File: config.mk
export PLATFORM = asap7
export DESIGN_NAME = stopwatch_sequencer
export DESIGN_NICKNAME = d
export VERILOG_FILES = /design/src/rtl/stopwatch_pkg.sv /design/src/rtl/stopwatch_sequencer_debounce.sv /design/src/rtl/stopwatch_sequencer.sv
export SDC_FILE = /design/constraint.sdc
export NUM_CORES = 1
export LEC_CHECK = 0
export BUFFER_PORTS_ARGS = -buffer_cell BUFx4_ASAP7_75t_R
export CORE_MARGIN = 1
export CORE_UTILIZATION = 42
export CORNER = TC
export DETAILED_ROUTE_END_ITERATION = 10
export SLEW_MARGIN = 20
export SYNTH_ARGS = -nofsm -noshare
export SYNTH_HDL_FRONTEND = slang
export SYNTH_SLANG_ARGS = --single-unit
File: constraint.sdc
# times in ps, capacitances in fF
create_clock -name clk -period 410 [get_ports clk]
set_input_delay 61.5 -clock clk [delete_from_list [all_inputs] [get_ports clk]]
set_output_delay 61.5 -clock clk [all_outputs]
set_load 2 [all_outputs]
File: src/rtl/stopwatch_pkg.sv
// Shared state encodings and default timing constants for the stopwatch sequencer.
// Latency: none (declarations only); backpressure: none.
package stopwatch_pkg;

  typedef enum logic [1:0] {
    IDLE  = 2'b00,
    RUN   = 2'b01,
    PAUSE = 2'b10,
    LAP   = 2'b11
  } sw_state_t;

  localparam int TICK_DIV_DEF  = 1000000;
  localparam int DB_CYCLES_DEF = 200000;

  // States in which the prescaler advances and count ticks are produced.
  function automatic logic is_counting(input sw_state_t s);
    return (s == RUN) || (s == LAP);
  endfunction

endpackage

File: src/rtl/stopwatch_sequencer_debounce.sv
// Button front end: 2-FF synchronizer, debouncer, rising-edge press pulse.
// Latency: press pulse DB_CYCLES+2 edges after first sampled high; backpressure: none.
module btn_debounce
  import stopwatch_pkg::*;
#(
  parameter int DB_CYCLES = DB_CYCLES_DEF
) (
  input  logic clk,
  input  logic reset,
  input  logic btn,
  output logic press
);

  localparam int CW = $clog2(DB_CYCLES + 1);
  localparam logic [CW-1:0] CNT_LAST = CW'(DB_CYCLES - 1);

  logic          sync1;
  logic          sync2;
  logic          level;
  logic [CW-1:0] cnt;

  always_ff @(posedge clk or negedge reset) begin
    if (!reset) begin
      sync1 <= 1'b0;
      sync2 <= 1'b0;
      level <= 1'b0;
      cnt   <= '0;
      press <= 1'b0;
    end else begin
      sync1 <= btn;
      sync2 <= sync1;
      press <= 1'b0;
      // Any cycle agreeing with the accepted level restarts the stability count.
      if (sync2 == level) begin
        cnt <= '0;
      end else if (cnt == CNT_LAST) begin
        level <= sync2;
        cnt   <= '0;
        press <= sync2;
      end else begin
        cnt <= cnt + 1'b1;
      end
    end
  end

endmodule

File: src/rtl/stopwatch_sequencer.sv
// Stopwatch control FSM: debounced buttons drive IDLE/RUN/PAUSE/LAP, prescaler and counter pulses.
// Latency: state changes DB_CYCLES+3 edges after a clean press; backpressure: none.
module stopwatch_sequencer
  import stopwatch_pkg::*;
#(
  parameter int TICK_DIV  = TICK_DIV_DEF,
  parameter int DB_CYCLES = DB_CYCLES_DEF
) (
  input  logic       clk,
  input  logic       reset,
  input  logic       btn_start,
  input  logic       btn_stop,
  input  logic       btn_lap,
  output logic       cnt_en,
  output logic       cnt_clr,
  output logic       lap_load,
  output logic       disp_freeze,
  output logic [1:0] state
);

  localparam int PW = $clog2(TICK_DIV);
  localparam logic [PW-1:0] PRESC_LAST = PW'(TICK_DIV - 1);

  logic          start_ev;
  logic          stop_ev;
  logic          lap_ev;
  sw_state_t     cur;
  sw_state_t     nxt;
  logic [PW-1:0] presc;
  logic          keep_counting;

  btn_debounce #(.DB_CYCLES(DB_CYCLES)) u_db_start (
    .clk   (clk),
    .reset (reset),
    .btn   (btn_start),
    .press (start_ev)
  );

  btn_debounce #(.DB_CYCLES(DB_CYCLES)) u_db_stop (
    .clk   (clk),
    .reset (reset),
    .btn   (btn_stop),
    .press (stop_ev)
  );

  btn_debounce #(.DB_CYCLES(DB_CYCLES)) u_db_lap (
    .clk   (clk),
    .reset (reset),
    .btn   (btn_lap),
    .press (lap_ev)
  );

  // Priority stop > start > lap; a losing event in the same cycle is dropped.
  always_comb begin
    nxt = cur;
    if (stop_ev) begin
      nxt = IDLE;
    end else if (start_ev) begin
      case (cur)
        IDLE:    nxt = RUN;
        RUN:     nxt = PAUSE;
        PAUSE:   nxt = RUN;
        LAP:     nxt = PAUSE;
        default: nxt = cur;
      endcase
    end else if (lap_ev) begin
      case (cur)
        RUN:     nxt = LAP;
        LAP:     nxt = RUN;
        default: nxt = cur;
      endcase
    end
  end

  // Leaving RUN/LAP freezes the prescaler and suppresses a tick on that same cycle.
  assign keep_counting = is_counting(cur) && is_counting(nxt);
  assign cnt_en        = keep_counting && (presc == PRESC_LAST);
  assign state         = cur;

  always_ff @(posedge clk or negedge reset) begin
    if (!reset) begin
      cur         <= IDLE;
      presc       <= '0;
      cnt_clr     <= 1'b0;
      lap_load    <= 1'b0;
      disp_freeze <= 1'b0;
    end else begin
      cur         <= nxt;
      cnt_clr     <= stop_ev;
      lap_load    <= (cur == RUN) && (nxt == LAP);
      disp_freeze <= (nxt == LAP);
      if (nxt == IDLE) begin
        presc <= '0;
      end else if (keep_counting) begin
        presc <= (presc == PRESC_LAST) ? '0 : presc + 1'b1;
      end
    end
  end

endmodule

==> results of run 1 <==
## placed cells by master, fill, tap and decap left out, drive strengths merged, types with 3 or more instances in the layout
cell	instances
OA21	9
NAND2	36
AO21	11
AND4	11
BUF	26
OR4	17
OR5	10
XOR2	14
DFFASRHQN	91
TIEHI	91
OR3	29
AND5	3
OA211	7
AND2	23
INV	42
XNOR2	4
AND3	53
OAI21	19
OR2	19
NOR2	16
## cell families (layout without fill, tap and decap cells)
group	Yosys count	count (layout)	synth area share, %
flip-flops	91	91	52.3
buffers and inverters	50	68	4.03
XOR/XNOR	18	18	4.40
AND/OR/NAND/NOR	217	217	30.1
AO/OA/AOI/OAI	53	53	9.09
other	1	91	0.0664
## synthesized netlist by cell type (all sizes together), types with 4 or more instances
| library cell | n | area, um^2 |
|---|---|---|
| OAI21 | 19 | 2.22 |
| XNOR2 | 4 | 0.656 |
| OR5 | 10 | 1.17 |
| INV | 39 | 1.71 |
| OR3 | 29 | 2.54 |
| XOR2 | 14 | 2.25 |
| NOR2 | 16 | 1.40 |
| OR4 | 17 | 1.74 |
| OA211 | 7 | 0.816 |
| OA21 | 9 | 0.919 |
| AO21 | 11 | 0.962 |
| NAND2 | 36 | 3.15 |
| AND2 | 23 | 2.07 |
| AND3 | 53 | 4.64 |
| OR2 | 19 | 1.66 |
| BUF | 11 | 0.948 |
| AND4 | 11 | 1.12 |
| DFFASRHQN | 91 | 34.5 |
## worst max-delay path by stage
stage,start,to,slack (ps),depth (start not counted)
after floorplan,u_db_lap.cnt[0],u_db_lap.cnt[12],81,7
after global placement,u_db_lap.cnt[0],u_db_lap.cnt[12],65,5
after detailed placement,u_db_lap.cnt[0],u_db_lap.cnt[12],60,5
after CTS,u_db_stop.press,cnt_en,29,5
after global routing,u_db_stop.press,cnt_en,14,5
final,u_db_stop.press,cnt_en,31,5
## routing by layer
metal	track usage, %	part of all wire [%]	vias up
M2	14.3	41	2410
M7	0	0	-
M4	1.92	5.0	20
M5	1.80	1.9	0
M3	12.9	52	148
M1	-	-	1600
M6	0	0	0
## registers in the layout (all words and copies together) (netlist names)
register          count
presc                20
lap_load              1
u_db_lap.level        1
u_db_lap.sync2        1
u_db_start.sync2      1
u_db_start.cnt       18
state                 2
u_db_stop.level       1
u_db_lap.cnt         18
u_db_stop.cnt        18
u_db_lap.press        1
u_db_start.press      1
cnt_clr               1
u_db_stop.press       1
u_db_stop.sync2       1
u_db_start.sync1      1
disp_freeze           1
u_db_start.level      1
u_db_stop.sync1       1
u_db_lap.sync1        1
## power by group
part	internal, mW	total [mW]	switching, mW
sequential	0.151	0.155	0.00362
combinational	0.00614	0.0218	0.0156
clock	0.0715	0.160	0.0882
## cell type report
| cell class | instances | area, um^2 | share of cell area (%) |
|---|---|---|---|
| clock inverter | 3 | 0.233 | 0.313 |
| tap | 92 | 2.68 | 3.60 |
| sequential | 91 | 34.5 | 46.2 |
| inverter | 39 | 1.71 | 2.29 |
| tie | 91 | 3.98 | 5.34 |
| timing repair buffer | 13 | 1.24 | 1.66 |
| clock buffer | 13 | 1.55 | 2.07 |
| multi-input combinational | 288 | 28.7 | 38.5 |
## worst max-delay path, stage by stage (launching register included)
cell and delay (ps):
DFFASRHQNx1 97, INVx1 33, OR3x1 45, OR2x2 35, NOR2x1 14, BUFx4 26
## repair_timing
action,4_1_cts,5_1_grt
gates resized for setup,0,0
setup buffers,0,0
endpoints found under the hold margin,3,0
hold buffers,3,0
setup endpoints to repair,0,0
## per-stage QoR
| stage | setup WS, ps | hold WS (ps) | total power [mW] |
|---|---|---|---|
| final | 31.4 | 15.8 | 0.336 |
| after global routing | 13.6 | 10.1 | 0.351 |
| after CTS | 29.4 | 15.4 | 0.341 |
| after detailed placement | 59.7 | 47.3 | 0.181 |
| after global placement | 65.3 | 47.2 | 0.181 |
| after floorplan | 80.6 | 40.3 | 0.174 |
==> results.toml, run 1 <==
[synthesis]
yosysSeqAreaShare_pct = 52.3
synth-main-ff-cell = "DFFASRHQNx1"
syn_avg_cell_area_um2 = 0.153
synth_warnings = 1
ys_ff_latch = 91
synth_cell_types = 27
syn-instance-count = 430
async_flop_share_pct = 100
syn-cell-area_um2 = 65.9

[sta]
worstMarginPinSlew_ps = 273
min_period_over_period_pct = 92.3
slew_headroom_pct = 14.6
slew_violations = 0
setup_viol_count_final = 0
fin_tns_setup_ps = 0
finalCriticalPeriod_ps = 379
fmax_ghz = 2.64
final.setup_skew_ps = 4.55
hold_viol_final = 0
grt_setup_unrepaired = "no"

[clock_network]
cts.sinks = 91
cts_tree = "built"
clk_pin_slew_ps = 27
cts.htree.levels = 3
cts_root_buf = "BUFx4"
clk_path_buf_depth = 2
insertion_delay_ps = 66
numCtsBuffers = 9

[layout]
fillers = 811
antenna_cells = 0
utilization_pct = 48.2
drive_gt1_share_pct = 19.7
finish.instance_area_um2 = 74.6
stdcell_count = 630
areaGrowthSynthToFinish_pct = 13.2
fin_nets = 538

[hold_path]
hold_path.class = "in -> async"

[pwr]
ir_drop_v = 0.00153
leakage_nw = 49.0
p_per_area_nw_per_um2 = 4510

[detailed_routing]
wl_per_cell_um = 1.64
wl_m2_um = 425
ant_nets = 0
drt_first_pass_iters = 3
wl_m4_um = 52
wirelength_um = 1040
drt_iter0_markers = 139
num_vias = 4178
wl_m3_um = 538
viasPerCell = 6.63
post-route-drc-count = 0

[grt]
gr-usage-all-layers_pct = 6.33
grt.overflow.total = 0
grt_pass1_vias = 3884
grt_max_degree = 92
grt_pass1_wl_um = 1750

[placement]
gp_congestion = 0.517
placed_area_um2 = 72.6
place_inst = 611
numPortBuffers = 10
place_hpwl_um = 709

[floorplan]
core_area_um2 = 155
die_area_um2 = 211
initial_core_util_pct = 42.5
die_height_um = 14.5
row_count = 46
io_pins = 11
die_x_um = 14.5

[setup_path]
critPathMaxFanout = 11
worstSetupEndpointType = "primary output"
timing.rr.start = "u_db_lap.cnt[0]"
startpoint_type = "register"
worstPathArrival_ps = 317
reg2regPathDepth = 5
r2r_end = "u_db_lap.cnt[12]"
worstPathRequired_ps = 349
r2r_slack_ps = 59
crit_type = "reg -> out"

[status]
status = "finished, final reports clean"

[job]
max_cap_violations = 0
Note: power is estimated with default switching activity, not from simulation.
==> run 2, diff against run 1 <==
--- a/config.mk
+++ b/config.mk
@@ -9,6 +9,7 @@
 export CORE_MARGIN = 1
 export CORE_UTILIZATION = 42
 export CORNER = TC
+export CTS_BUF_LIST = BUFx8_ASAP7_75t_R
 export DETAILED_ROUTE_END_ITERATION = 10
 export SLEW_MARGIN = 20
 export SYNTH_ARGS = -nofsm -noshare
==> constraint.sdc (replaced) <==
# times in ps, capacitances in fF
create_clock -name clk -period 360 [get_ports clk]
set_input_delay 54 -clock clk [delete_from_list [all_inputs] [get_ports clk]]
set_output_delay 54 -clock clk [all_outputs]
set_load 2 [all_outputs]
==> results.toml, run 2 (synthesis results as in run 1) <==
[status]
status = "finished, final reports clean"

[detailed_routing]
viasPerCell = 6.56
wl_m2_um = 426
post-route-drc-count = 0
num_vias = 4177
wl_per_cell_um = 1.62
wirelength_um = 1030
drt_first_pass_iters = 2
ant_nets = 0
wl_m3_um = 524
drt_iter0_markers = 128
wl_m4_um = 59

[layout]
largest_reg_flops = 20
largest_register = "presc"
drive_gt1_share_pct = 20.7
fin_nets = 545
seq_area_um2 = 34.5
final_cell_mix = "91 x DFFASRHQNx1, 91 x TIEHIx1, 53 x AND3x1"
fillers = 779
areaGrowthSynthToFinish_pct = 14.7
multi_input_area_um2 = 28.7
antenna_cells = 0
finish.instance_area_um2 = 75.6

[job]
max_cap_violations = 0

[clock_network]
cts.htree.levels = 3
numCtsBuffers = 9
cts_tree = "built"
cts_root_buf = "BUFx8"
postCtsHoldBufs = 0
clk_pin_slew_ps = 19
cts_resized = 0
insertion_delay_ps = 56
clk_path_buf_depth = 2
cts.sinks = 91

[sta]
min_period_over_period_pct = 97.2
worstMarginPinSlew_ps = 230
slew_violations = 0
slew_headroom_pct = 28.1
fmax_ghz = 2.86
finalCriticalPeriod_ps = 350
fin_tns_setup_ps = 0
setup_viol_count_final = 0
hold_viol_final = 0
hold_ws_ps = 4.85
final.setup_skew_ps = 3.86
grt_setup_unrepaired = "no"

[floorplan]
die_x_um = 14.5
initial_core_util_pct = 42.5
io_pins = 11
row_count = 46
die_height_um = 14.5
core_area_um2 = 155
die_area_um2 = 211

[setup_path]
crit_type = "reg -> out"
worstPathRequired_ps = 306
worstSetupEndpointType = "primary output"
startpoint_type = "register"
worstPathArrival_ps = 296
critPathMaxFanout = 5

[placement]
placed_area_um2 = 73.2
gp_congestion = 0.532
numPortBuffers = 10
place_hpwl_um = 711

[pwr]
total_power_uw = 404
internal-power_uw = 273
combPwrFrac_pct = 6.4
p_per_area_nw_per_um2 = 5340
pwr-share-clk_pct = 49.9
leakage_nw = 51.2
p_sw_share_pct = 32.4
ir_drop_v = 0.00233
p_switching_uw = 131
pwr-share-seq_pct = 43.7

[hold_path]
hold_path.class = "in -> reg"

[grt]
grt_max_degree = 92
grt.overflow.total = 0
grt_pass1_vias = 3885
gr-usage-all-layers_pct = 6.28
grt_pass1_wl_um = 1750
run 2: cell types whose count changed in the layout (fill, tap and decap cells not counted):
cell / previous run / this run
BUFx3: 0 / 10
INVx2: 0 / 3
INVx4: 1 / 2
INVx5: 0 / 1
INVx3: 2 / 1
BUFx8: 2 / 9
BUFx10: 1 / 0
BUFx4: 19 / 10
BUFx2: 4 / 0
run 2: stage by stage:
step	util, %	cells	worst slack (ps)
5_1_grt	48.8	637	1.03
2_1_floorplan	-	520	30.6
4_1_cts	48.6	634	3.28
3_3_place_gp	47.3	618	39.3
3_5_place_dp	47.3	618	35.7
6_report	48.8	637	10.2
run 2: repair_timing:
action | CTS | global route
setup buffers | 0 | 3
hold endpoints to repair | 0 | 0
setup endpoints to repair | 0 | 1
run 2: final cells by class:
class / count / area share, %
flip-flops and latches: 91 / 45.6
tie cells: 91 / 5.27
repair buffers: 20 / 2.51
clock inverters: 7 / 0.694
inverters: 39 / 2.26
multi-input cells: 288 / 38.0
well taps: 92 / 3.55
clock buffers: 9 / 2.08
run 2: worst paths after layout:
check                                     start                 to  slack (ps)  cells past startpoint
worst max-delay path                   presc[4]             cnt_en          10                      5
worst min-delay path                    btn_lap     u_db_lap.sync1           5                      1
worst max register to register  u_db_lap.cnt[0]   u_db_lap.cnt[12]          34                      5
worst min register to register  u_db_stop.sync1    u_db_stop.sync2          43                      1
max in group asynchronous                 reset  u_db_stop.cnt[14]         263                      1
min in group asynchronous                 reset          presc[15]          35                      1
run 2: layer usage:
layer | GRT usage, % | share of wire [%] | up-vias
M7 | 0 | 0 | -
M2 | 14.3 | 41 | 2387
M3 | 12.7 | 51 | 155
M5 | 1.72 | 1.7 | 0
M6 | 0 | 0 | 0
M4 | 2.03 | 5.7 | 22
M1 | - | - | 1613
run 2: critical path, cell delays in order, from the launching register on:
cell	delay, ps
DFFASRHQNx1	71
OR2x2	37
OR4x1	43
OR5x1	50
NOR2x1	13
BUFx4	26
run 2: power by group through the flow:
stage	clock network, mW	registers [mW]	logic (mW)
floorplan	0	0.182	0.0167
global placement	0	0.181	0.0256
detailed placement	0	0.181	0.0257
CTS	0.206	0.177	0.0258
global route	0.214	0.177	0.0279
finish	0.201	0.177	0.0257
==> run 3, diff against run 2 <==
--- a/config.mk
+++ b/config.mk
@@ -5,6 +5,7 @@
 export SDC_FILE = /design/constraint.sdc
 export NUM_CORES = 1
 export LEC_CHECK = 0
+export ABC_AREA = 1
 export BUFFER_PORTS_ARGS = -buffer_cell BUFx4_ASAP7_75t_R
 export CORE_MARGIN = 1
 export CORE_UTILIZATION = 42
==> results.toml, run 3 <==
[status]
status = "finished, final reports clean"

[synthesis]
synth_top_area_cell = "DFFASRHQNx1"
async_flop_share_pct = 100
synth-main-ff-cell = "DFFASRHQNx1"
yosysSeqAreaShare_pct = 43.6
synth_cell_types = 34
synth_common_cells = "92 x INVx1, 91 x DFFASRHQNx1, 83 x NOR2x1, 66 x NAND2x1, 48 x AND3x1"
syn-cell-area_um2 = 79.1
yosys.area.top_type_share_pct = 43.6
ys_ff_latch = 91
netlist_top_cells_area = "DFFASRHQNx1 44%, NOR2x1 9.2%, NAND2x1 7.3%"
syn_avg_cell_area_um2 = 0.137
syn-instance-count = 578
yosysMostFrequentCell = "INVx1"
synth_warnings = 1

[setup_path]
startpoint_type = "register"
critPathMaxFanout = 4
worstSetupEndpointType = "primary output"
cp_num_buf_inv = 2
worstPathRequired_ps = 306
worstPathArrival_ps = 292
critPathSlowestCell = "DFFASRHQNx1"
crit_type = "reg -> out"
slowest_delay_ps = 75
path_cells = "INVx1 -> NAND2x1 -> NOR2x1 -> NAND2x1 -> NOR2x1 -> NAND2x1 -> NOR2x1 -> BUFx4"
r2r_slack_ps = 68
cp_top_family = "simple AND/OR/NAND/NOR gates"

[sta]
fin_tns_setup_ps = 0
hold_viol_final = 0
min_period_over_period_pct = 96.2
fmax_ghz = 2.89
setup_viol_count_final = 0
finalCriticalPeriod_ps = 346
worstMarginPinSlew_ps = 113
final.setup_skew_ps = 3.56
grt_setup_unrepaired = "no"
slew_headroom_pct = 64.7
slew_violations = 0

[grt]
gr-usage-all-layers_pct = 6.79
grt_pass1_wl_um = 2180
grt_max_degree = 92
grt_pass1_vias = 4697
grt.overflow.total = 0

[layout]
areaGrowthSynthToFinish_pct = 13.1
largest_reg_flops = 20
fillers = 994
stdcell_count = 787
utilization_pct = 48.5
antenna_cells = 0
largest_register = "presc"
fin_nets = 688
final_common_cell = "INVx1"
final_cell_mix = "93 x INVx1, 91 x DFFASRHQNx1, 91 x TIEHIx1"
drive_gt1_share_pct = 14.8

[clock_network]
clk_path_buf_depth = 2
cts_tree = "built"
cts_root_buf = "BUFx8"
cts.htree.levels = 3
numCtsBuffers = 9
clk_pin_slew_ps = 18
postCtsSetupBuffers = 0
insertion_delay_ps = 55
cts.sinks = 91

[detailed_routing]
wirelength_um = 1310
drt_first_pass_iters = 4
drt_iter0_markers = 59
ant_nets = 0
post-route-drc-count = 0
viasPerCell = 6.31
num_vias = 4964
wl_per_cell_um = 1.67

[hold_path]
hold_path.class = "in -> reg"

[placement]
numPortBuffers = 10
place_inst = 770
gp_congestion = 0.562
place_hpwl_um = 964

[pwr]
leakage_nw = 59.2
p_per_area_nw_per_um2 = 4810
ir_drop_v = 0.00227

[floorplan]
die_height_um = 15.7
initial_core_util_pct = 42.9
die_area_um2 = 247
die_x_um = 15.7
row_count = 50
io_pins = 11
core_area_um2 = 184

[job]
max_cap_violations = 0
-- run 3: power by group --
group / total (mW) / internal [mW] / switching (mW) / leakage [nW]
registers: 0.176 / 0.173 / 0.00338 / 13.1
clock network: 0.224 / 0.124 / 0.100 / 3.21
logic: 0.0299 / 0.00826 / 0.0216 / 42.8
total: 0.430 / 0.305 / 0.125 / 59.2
-- run 3: layout make-up --
cell class	count	area [um^2]	share of cell area, %
Tie cell	91	3.98	4.45
Inverter	97	4.36	4.88
Clock buffer	13	2.27	2.54
Sequential cell	91	34.5	38.6
Multi-Input combinational cell	380	39.4	44.1
Tap cell	100	2.92	3.26
Timing Repair Buffer	13	1.87	2.09
Clock inverter	2	0.117	0.130
-- run 3: cell families (layout without fill, tap and decap cells) --
| group | count (synthesis) | after routing | share of synthesized area, % |
|---|---|---|---|
| other cells | 1 | 91 | 0.0553 |
| buf+inv | 106 | 125 | 6.58 |
| xor+xnor | 17 | 17 | 3.45 |
| flops | 91 | 91 | 43.6 |
| simple gates | 279 | 279 | 34.6 |
| compound gates | 84 | 84 | 11.7 |
-- run 3: final timing paths --
check,from,end,cells after the start
max,presc[14],cnt_en,8
min,btn_lap,u_db_lap.sync1,1
max reg2reg,state[0],presc[5],6
min reg2reg,u_db_start.sync1,u_db_start.sync2,1
max in group asynchronous,reset,u_db_start.cnt[6],3
min in group asynchronous,reset,u_db_lap.cnt[16],1
-- run 3: worst register-to-register path: stages, from the launching register on --
cell and delay [ps]:
DFFASRHQNx1 88, XOR2x2 50, NAND2x1 18, OAI21x1 24, INVx1 40, AO21x1 38, AOI21x1 16
-- run 3: per-stage QoR --
step	hold WS [ps]	power [mW]	setup slack [ps]	area, um^2
3_3_place_gp	47.8	0.208	56.7	86.2
4_1_cts	4.38	0.433	5.20	88.6
6_report	6.45	0.430	13.6	89.4
3_5_place_dp	48.3	0.208	52.2	86.2
2_1_floorplan	32.8	0.200	93.0	83.0
5_1_grt	2.42	0.447	1.52	89.4
-- run 3: metal layers --
layer  up-vias  global-route usage (%)  wire [um]
M7           -                       0          0
M6           0                       0          0
M5           0                    1.31         17
M4          14                    1.95         79
M3         158                    14.0        679
M2        2837                    15.9        538
M1        1955                       -          -
-- run 3: timing repair --
item | in CTS | in global routing
setup endpoints to repair | 1 | 1
gates cloned | 0 | 0
hold buffers | 0 | 0
resized for setup | 1 | 1
